<file path="src/rtl/comp_arb_pkg.sv">
// Shared types for the comparator-sharing arbiter: FSM states, compare result bundle, data width.
package comp_arb_pkg;

  localparam int DATA_W = 32;

  typedef enum logic [1:0] {IDLE, CMP, RSP} arb_state_t;

  typedef struct packed {
    logic eq;
    logic lt;
    logic gt;
  } cmp_res_t;

endpackage

</file>
<file path="src/rtl/comp_32b.sv">
// 32-bit unsigned magnitude comparator; exactly one of eq/lt/gt is set for any input pair.
module comp_32b (
  input  logic [31:0] a,
  input  logic [31:0] b,
  output logic        eq,
  output logic        lt,
  output logic        gt
);

  assign eq = (a == b);
  assign lt = (a < b);
  assign gt = (a > b);

endmodule

</file>
<file path="src/rtl/comp_rr_pick.sv">
// Combinational round-robin picker: grants the first set request strictly after ptr, wrapping at N_REQ.
module comp_rr_pick #(
  parameter int N_REQ = 4,
  parameter int ID_W  = $clog2(N_REQ)
) (
  input  logic [N_REQ-1:0] req,
  input  logic [ID_W-1:0]  ptr,
  output logic [N_REQ-1:0] gnt_oh,
  output logic [ID_W-1:0]  gnt_idx,
  output logic             any
);

  int               w_j;
  logic [ID_W-1:0]  w_idx;

  always_comb begin
    gnt_oh  = '0;
    gnt_idx = '0;
    any     = 1'b0;
    w_j     = 0;
    w_idx   = '0;
    // Scan offsets 1..N_REQ so the requester at ptr is considered last.
    for (int k = 1; k <= N_REQ; k++) begin
      w_j = int'(ptr) + k;
      if (w_j >= N_REQ) w_j = w_j - N_REQ;
      w_idx = ID_W'(w_j);
      if (!any && req[w_idx]) begin
        any           = 1'b1;
        gnt_oh[w_idx] = 1'b1;
        gnt_idx       = w_idx;
      end
    end
  end

endmodule

</file>
<file path="src/rtl/comp_share_arb.sv">
// Round-robin arbiter sharing one comp_32b between N_REQ requesters; one transaction at a time,
// result returned with the requester id on a valid/ready response channel.
module comp_share_arb
  import comp_arb_pkg::*;
#(
  parameter int N_REQ = 4,
  parameter int ID_W  = $clog2(N_REQ),
  parameter int CNT_W = 16
) (
  input  logic                    clk,
  input  logic                    rst,
  input  logic [N_REQ-1:0]        req_valid,
  output logic [N_REQ-1:0]        req_ready,
  input  logic [N_REQ*DATA_W-1:0] req_a,
  input  logic [N_REQ*DATA_W-1:0] req_b,
  output logic                    rsp_valid,
  input  logic                    rsp_ready,
  output logic [ID_W-1:0]         rsp_id,
  output logic                    rsp_eq,
  output logic                    rsp_lt,
  output logic                    rsp_gt,
  output logic                    busy,
  output logic [CNT_W-1:0]        done_cnt,
  output arb_state_t              dbg_state
);

  // Handshakes: a transfer happens on a rising edge where valid && ready. Requesters hold
  // req_valid and operands until req_ready; the response holds rsp_valid/id/result until rsp_ready.

  arb_state_t          r_state;
  logic [ID_W-1:0]     r_rr_ptr;
  logic [ID_W-1:0]     r_id;
  logic [DATA_W-1:0]   r_op_a;
  logic [DATA_W-1:0]   r_op_b;
  cmp_res_t            r_res;
  logic                r_rsp_valid;
  logic                r_busy;
  logic [CNT_W-1:0]    r_done_cnt;

  logic [N_REQ-1:0]    w_gnt_oh;
  logic [ID_W-1:0]     w_gnt_idx;
  logic                w_any;
  logic [DATA_W-1:0]   w_sel_a;
  logic [DATA_W-1:0]   w_sel_b;
  cmp_res_t            w_cmp;

  comp_rr_pick #(
    .N_REQ (N_REQ),
    .ID_W  (ID_W)
  ) u_pick (
    .req     (req_valid),
    .ptr     (r_rr_ptr),
    .gnt_oh  (w_gnt_oh),
    .gnt_idx (w_gnt_idx),
    .any     (w_any)
  );

  // Only the granted slice is muxed out, so other requesters' operands never reach state.
  assign w_sel_a = req_a[int'(w_gnt_idx)*DATA_W +: DATA_W];
  assign w_sel_b = req_b[int'(w_gnt_idx)*DATA_W +: DATA_W];

  comp_32b u_cmp (
    .a  (r_op_a),
    .b  (r_op_b),
    .eq (w_cmp.eq),
    .lt (w_cmp.lt),
    .gt (w_cmp.gt)
  );

  always_ff @(posedge clk) begin
    if (rst) begin
      r_state     <= IDLE;
      r_rr_ptr    <= ID_W'(N_REQ - 1);
      r_id        <= '0;
      r_op_a      <= '0;
      r_op_b      <= '0;
      r_res       <= '0;
      r_rsp_valid <= 1'b0;
      r_busy      <= 1'b0;
      r_done_cnt  <= '0;
    end else begin
      case (r_state)
        IDLE: begin
          if (w_any) begin
            r_op_a  <= w_sel_a;
            r_op_b  <= w_sel_b;
            r_id    <= w_gnt_idx;
            r_busy  <= 1'b1;
            r_state <= CMP;
          end
        end
        CMP: begin
          r_res       <= w_cmp;
          r_rsp_valid <= 1'b1;
          r_state     <= RSP;
        end
        RSP: begin
          if (rsp_ready) begin
            r_rr_ptr    <= r_id;
            r_done_cnt  <= r_done_cnt + CNT_W'(1);
            r_rsp_valid <= 1'b0;
            r_busy      <= 1'b0;
            r_state     <= IDLE;
          end
        end
        default: r_state <= IDLE;
      endcase
    end
  end

  assign req_ready = (r_state == IDLE) ? w_gnt_oh : '0;
  assign rsp_valid = r_rsp_valid;
  assign rsp_id    = r_id;
  assign rsp_eq    = r_res.eq;
  assign rsp_lt    = r_res.lt;
  assign rsp_gt    = r_res.gt;
  assign busy      = r_busy;
  assign done_cnt  = r_done_cnt;
  assign dbg_state = r_state;

endmodule

</file>
<file path="config.mk">
export PLATFORM = asap7
export DESIGN_NAME = comp_share_arb
export DESIGN_NICKNAME = d
export VERILOG_FILES = /design/src/rtl/comp_arb_pkg.sv /design/src/rtl/comp_32b.sv /design/src/rtl/comp_rr_pick.sv /design/src/rtl/comp_share_arb.sv
export SDC_FILE = /design/constraint.sdc
export NUM_CORES = 1
export LEC_CHECK = 0
export BUFFER_PORTS_ARGS = -buffer_cell BUFx3_ASAP7_75t_R
export CORE_MARGIN = 1.2
export CORE_UTILIZATION = 45
export CORNER = WC
export CTS_CLUSTER_SIZE = 30
export DETAILED_ROUTE_END_ITERATION = 6
export PLACE_DENSITY = 0.74
export SETUP_SLACK_MARGIN = 20.0
export SLEW_MARGIN = 30
export SYNTH_ARGS = -nofsm -noshare
export SYNTH_HDL_FRONTEND = slang
export SYNTH_SLANG_ARGS = --single-unit
export TNS_END_PERCENT = 20
</file>
<file path="constraint.sdc">
# times in ps, capacitances in fF
create_clock -name clk -period 784 [get_ports clk]
set_clock_uncertainty 15 [all_clocks]
set_input_delay 196 -clock clk [delete_from_list [all_inputs] [get_ports clk]]
set_output_delay 196 -clock clk [all_outputs]
set_load 1 [all_outputs]
</file>
==> results of run 1 <==
==> worst max-delay path by stage <==
| stage | slack (ps) | startpoint | cells past startpoint | endpoint |
|---|---|---|---|---|
| floorplan | 174 | req_valid[3] | 10 | r_op_a[29]$_SDFFE_PP0P_ |
| global placement | 140 | req_valid[0] | 8 | r_op_a[1]$_SDFFE_PP0P_ |
| detailed placement | 140 | req_valid[1] | 8 | r_op_a[1]$_SDFFE_PP0P_ |
| CTS | 151 | r_rr_ptr[1]$_SDFFE_PP1P_ | 5 | req_ready[1] |
| global route | 131 | r_rr_ptr[1]$_SDFFE_PP1P_ | 5 | req_ready[1] |
| finish | 151 | r_rr_ptr[1]$_SDFFE_PP1P_ | 5 | req_ready[1] |
==> sequential cells by signal, summed over array words and instances (netlist names) <==
name / flops
r_op_a: 32
r_op_b: 32
rsp_eq: 1
rsp_gt: 1
busy: 1
dbg_state: 2
rsp_id: 2
rsp_valid: 1
r_rr_ptr: 2
rsp_lt: 1
done_cnt: 16
==> routing by layer <==
layer | global-route usage | vias up | wire (um)
M1 | - | 3562 | -
M2 | 0.249 | 4719 | 1110
M3 | 0.193 | 675 | 1260
M4 | 0.0485 | 158 | 377
M5 | 0.0459 | 0 | 183
M6 | 0 | 0 | 0
M7 | 0 | - | 0
==> stage by stage <==
| step | util | worst slack, ps |
|---|---|---|
| after floorplan | - | 174 |
| after global placement | 0.541 | 140 |
| after detailed placement | 0.541 | 140 |
| after CTS | 0.551 | 151 |
| after global routing | 0.551 | 131 |
| final | 0.551 | 151 |
==> power breakdown <==
group / internal, mW / total [mW] / switching, mW
Clock: 0.0420 / 0.0802 / 0.0382
Combinational: 0.0959 / 0.162 / 0.0645
Sequential: 0.128 / 0.142 / 0.0135
Total: 0.266 / 0.384 / 0.116
==> layout make-up <==
class / instances / area [um2]
Clock inverter: 3 / 0.467
Clock buffer: 12 / 2.00
Fill cell: 1322 / 103
Sequential cell: 91 / 26.5
Tap cell: 112 / 3.27
Inverter: 82 / 3.66
Timing Repair Buffer: 307 / 26.9
Multi-Input combinational cell: 612 / 64.1
==> worst max-delay path, cell delays in order (launching register included) <==
cell      delay (ps)
DFFHQNx1         135
AOI21x1           48
OA21x2            44
AO21x1            24
AND4x1            46
BUFx3             28
==> cell usage in the layout, fill, tap and decap left out, drive strengths merged, types with 24 or more instances in the layout <==
master / synthesis / final
OA211: 74 / 74
XNOR2: 27 / 27
INV: 82 / 84
AO21: 114 / 114
OR3: 34 / 34
AO22: 47 / 47
AO32: 40 / 40
OA21: 24 / 24
NAND2: 37 / 37
DFFHQN: 91 / 91
AND2: 128 / 128
BUF: 144 / 319
==> kinds of logic after synthesis <==
family          count (synthesis)  share of synthesized area
simple gates                  245                      0.208
flops                          91                      0.253
fa+ha+maj                       4                    0.00500
compound gates                335                      0.355
xor+xnor                       28                     0.0429
buf+inv                       226                      0.137
==> out/results.ini, run 1 <==
[outcome]
status = complete, no violations

[sta]
fin_tns_setup_ps = 0
slew_viol_final = 0
slew-limit-headroom = 0.365
whs_ps = 86.1
hold_viol_final = 0
rsz0062_at_grt = no
min_period_over_period = 0.808
setup_viol_count_final = 0
period_needed_ps = 633
fmax_mhz = 1580
tightest_slew_ps = 203

[yosys]
yosys-top-cells-count = BUFx2, AND2x2, AO21x1
synth_flop_cell = DFFHQNx1
synth_fp_nets = 1192
ys_async_sr_fraction = 0
syn_area_um2 = 105
yosysWarnings = 1
ys_top_cells_by_area = DFFHQNx1, AND2x2, AO21x1
synth-seq-cells = 91
synth_cell_types = 42
synth.top_cell.area_share = 0.253
synth_cells = 929
yosys.area.top_type = DFFHQNx1
syn_avg_cell_area_um2 = 0.113
synth_most_common_cell = BUFx2
yosysSeqAreaShare = 0.253

[floorplanning]
die-height_um = 17.7
ios = 292
dieArea_um2 = 312
die-width_um = 17.7
rows = 56
start_util = 0.456
core_um2 = 230

[power]
power_mw = 0.384
p_leak_nw = 1600
peakVddDrop_v = 0.00112
power.density_mw_per_mm2 = 3020

[layout]
drive_above_1_share = 0.539
area_delta_synth_final_pct = 20.9
final_cells = 1219
design_area_um2 = 127
diodes = 0
fin_nets = 1366

[route]
drtIter0Drc = 202
drcViolationCount = 0
num_vias = 9114
first_pass_iters = 4
wl_per_cell_um = 2.40
ant_nets = 0
routed_via_density = 7.48
wirelength_um = 2930

[placed_design]
numPortBuffers = 291
place_inst = 1204
gp_congestion = 0.568
placed_area_um2 = 124
hpwl_um = 2260

[clocking]
cts_tree = done
clock_path_buffers = 2
clkTransAtPathRegs_ps = 41
clkLatencyLatePin_ps = 98
holdBufCountCts = 0
numClockSinks = 91
ctsRootBufferMaster = BUFx4
htreeDepth = 3
cts_resized = 0
postCtsSetupBuffers = 0
cts_buffers = 9

[global_routing]
grt_pass1_vias = 8660
grt_start_max_net_pins = 79
grt_pass1_wl_um = 4450
grt_use_total = 0.109
grt_overflow = 0

[hold_path]
whs_endpoint = rsp_lt$_SDFFE_PP0P_
whs_path_depth = 2
hp-start = rsp_lt$_SDFFE_PP0P_
hold_class = reg2reg

[run]
cap_violations = 0

[critical_path]
critPathLaunchType = flop
worstSetupPathType = reg2out
r2r_end = r_op_b[3]$_SDFFE_PP0P_
critPathArrivalTime_ps = 422
cp.required_ps = 573
cp_max_fo = 11
r2r_setup_slack_ps = 205
reg2reg_from = r_rr_ptr[1]$_SDFFE_PP1P_
crit_path_end_kind = output port
rr_worst_depth = 7

(Power assumes the default switching activity.)
==> run 2: changes to the inputs <==
--- a/config.mk
+++ b/config.mk
@@ -5,6 +5,7 @@
 export SDC_FILE = /design/constraint.sdc
 export NUM_CORES = 1
 export LEC_CHECK = 0
+export ABC_AREA = 1
 export BUFFER_PORTS_ARGS = -buffer_cell BUFx3_ASAP7_75t_R
 export CORE_MARGIN = 1.2
 export CORE_UTILIZATION = 45
==> constraint.sdc (replaced) <==
# times in ps, capacitances in fF
create_clock -name clk -period 527 [get_ports clk]
set_clock_uncertainty 15 [all_clocks]
set_input_delay 131.75 -clock clk [delete_from_list [all_inputs] [get_ports clk]]
set_output_delay 131.75 -clock clk [all_outputs]
set_load 1 [all_outputs]
==> run 2 against run 1 <==
Net effect:
- the flow now finishes with violations (setup timing)
- cell count rose by 28%
- first-iteration DRC count fell by 50%
- worst hold slack got worse by 33 ps
- worst setup slack got worse by 330 ps
- cell area rose by 34%
- sequential cell count did not move
- total power rose by 130%
- critical path depth rose by 6
==> out/results.ini, run 2 <==
[yosys]
yosysWarnings = 1  ; unchanged
syn_avg_cell_area_um2 = 0.119  ; +5.0%
yosys.area.top_type = DFFHQNx1
synth_flop_cell = DFFHQNx1
syn_area_um2 = 129  ; +22%
synth_most_common_cell = AOI21x1
yosys-top-cells-count = AOI21x1, AO21x1, NOR2x1
synth.top_cell.area_share = 0.206  ; -0.0464
synth-seq-cells = 91  ; unchanged
ys_top_cells_by_area = DFFHQNx1, AOI21x1, AO21x1
ys_async_sr_fraction = 0  ; unchanged
synth_fp_nets = 1347  ; +13%
synth_cells = 1084  ; +17%
yosysSeqAreaShare = 0.206  ; -0.0464
synth_cell_types = 39  ; -7.1%

[sta]
setup_slack_ps = -178  ; -329 ps
tightest_slew_ps = 172  ; -31.3 ps
rsz0062_at_grt = yes
whs_ps = 52.9  ; -33.2 ps
slew_viol_final = 0  ; unchanged
hold_viol_final = 0  ; unchanged
period_needed_ps = 705
fmax_mhz = 1420
setup_viol_count_final = 71  ; +71
slew-limit-headroom = 0.463  ; +0.0980
min_period_over_period = 1.34

[clocking]
clkLatencyLatePin_ps = 99  ; +2 ps
clock_path_buffers = 2  ; unchanged
cts_buffers = 9  ; unchanged
ctsRootBufferMaster = BUFx4
cts_tree = done
numClockSinks = 91  ; unchanged
htreeDepth = 3  ; unchanged
clkTransAtPathRegs_ps = 45  ; +4 ps
holdBufCountCts = 0  ; unchanged

[critical_path]
max_stage_delay_ps = 87  ; -48 ps
crit_slowest_cell = DFFHQNx1
worstSetupPathType = reg2out
crit_path_end_kind = output port
cp_top_family = simple AND/OR/NAND/NOR gates
cp.required_ps = 380  ; -193 ps
critPathLaunchType = flop
critPathBufInv = 4  ; +3
path_cells = BUFx6f -> BUFx6f -> AND2x4 -> OAI21x1 -> OAI21x1 -> NOR2x2 -> NAND3x1 -> INVx1 -> AND3x1 -> OA31x2 -> BUFx3
cp_max_fo = 8  ; -3
critPathArrivalTime_ps = 558  ; +136 ps

[layout]
final_cell_mix = BUFx3, AOI21x1, AO21x1, NOR2x1
multi_input_area_um2 = 91.8  ; +43%
diodes = 0  ; unchanged
fin_nets = 1697  ; +24%
fillers = 1542  ; +17%
drive_above_1_share = 0.413  ; -0.126
final_common_cell = BUFx3
area_delta_synth_final_pct = 32.5
post-route-util = 0.604  ; +0.0527
sequential_cell_area_um2 = 26.5  ; unchanged

[global_routing]
grt_overflow = 0  ; unchanged
grt_pass1_wl_um = 5430  ; +22%
grt_use_total = 0.116  ; +0.00765
grt_pass1_vias = 10774  ; +24%
grt_start_max_net_pins = 46  ; -42%

[route]
m4_length_um = 372  ; -1.3%
drcViolationCount = 0  ; unchanged
drt-m2-wl_um = 1240  ; +12%
first_pass_iters = 3  ; -1
drtIter0Drc = 102  ; -50%
routed_via_density = 7.02  ; -6.1%
wl_per_cell_um = 2.30  ; -4.3%
dr_wl_m3_um = 1720  ; +37%
num_vias = 10969  ; +20%
wirelength_um = 3590  ; +23%
ant_nets = 0  ; unchanged

[power]
power.density_mw_per_mm2 = 5190  ; +72%
p_leak_nw = 2240  ; +40%
peakVddDrop_v = 0.00163  ; +46%

[floorplanning]
start_util = 0.456  ; about the same
ios = 292  ; unchanged
rows = 62  ; +11%
core_um2 = 282  ; +22%
die-width_um = 19.3  ; +9.2%
dieArea_um2 = 373  ; +19%
die-height_um = 19.3  ; +9.2%

[placed_design]
gp_congestion = 0.607  ; +6.9%
numPortBuffers = 291  ; unchanged
hpwl_um = 2890  ; +28%
post-place-ws_ps = -105  ; -245 ps

[outcome]
violations = setup timing
status = complete, but fails checks

[run]
cap_violations = 0  ; unchanged

[hold_path]
hold_class = in2reg

## run 2: changes by cell type after synthesis, sizes merged, moves of 16 or more
cell,before,now
AND2,128,44
AND3,17,45
AO22,47,3
AO32,40,1
AOI21,10,170
BUF,144,80
INV,82,98
NAND2,37,92
NAND3,0,46
NOR2,9,123
OA211,74,2
OAI21,6,91
OR3,34,3
XNOR2,27,6
## run 2: report_power, final
part	leakage [nW]	switching, mW	total (mW)	internal, mW
clock network	37.7	0.0582	0.112	0.0534
logic	1950	0.279	0.530	0.249
registers	252	0.0257	0.242	0.216
## run 2: layout make-up
cell class | count | share of cell area
Clock buffer | 13 | 0.0105
Clock inverter | 3 | 0.00171
Inverter | 98 | 0.0275
Multi-Input combinational cell | 816 | 0.539
Sequential cell | 91 | 0.156
Tap cell | 124 | 0.0212
Timing Repair Buffer | 418 | 0.244
## run 2: tightest hold or removal path: cells and delay by family
family                 cells  cell delay [ps]
buffers and inverters      1               19
and+or+nand+nor            1               25
AOI/OAI and AO/OA          1               13
## run 2: kinds of logic (layout without fill, tap and decap cells)
family                     Yosys count  after routing  share of synthesized area
AOI/OAI and AO/OA                  426            426                      0.359
xor gates and xnor gates            12             12                     0.0151
adders and majority gates            9              9                    0.00918
buffers and inverters              178            532                     0.0908
DFF                                 91             91                      0.206
and+or+nand+nor                    368            369                      0.319
## run 2: layer usage
metal,vias up,track usage,part of all wire
M5,0,0.0479,0.071
M4,196,0.0363,0.10
M3,677,0.236,0.48
M2,5793,0.248,0.35
M1,4303,-,-
M6,0,0,0
M7,-,0,0
## run 2: metrics by stage
| step | TNS [ps] | area (um2) | power [mW] | instances |
|---|---|---|---|---|
| finish | -7160 | 170 | 0.884 | 1563 |
| global route | -8537 | 170 | 0.916 | 1563 |
| CTS | -6302 | 170 | 0.883 | 1560 |
| detailed placement | -6478 | 162 | 0.745 | 1519 |
| global placement | -6132 | 162 | 0.742 | 1519 |
| floorplan | -3992 | 130 | 0.642 | 1084 |
## run 2: final timing paths
kind                                          startpoint  slack (ps)                   endpoint  cells after the start
worst max register to register  r_rr_ptr[0]$_SDFFE_PP1P_        -114    r_op_b[19]$_SDFFE_PP0P_                     16
worst min-delay path                           rsp_ready          53  dbg_state[1]$_SDFFE_PP0P_                      3
worst max-delay path            r_rr_ptr[0]$_SDFFE_PP1P_        -178               req_ready[1]                     11
worst min register to register       rsp_eq$_SDFFE_PP0P_          71        rsp_eq$_SDFFE_PP0P_                      1
## run 2: repair_timing
item,CTS,global route
pin swaps,43,11
setup buffers,16,3
cloned,10,1
setup endpoints to repair,71,72
resized for setup,74,8
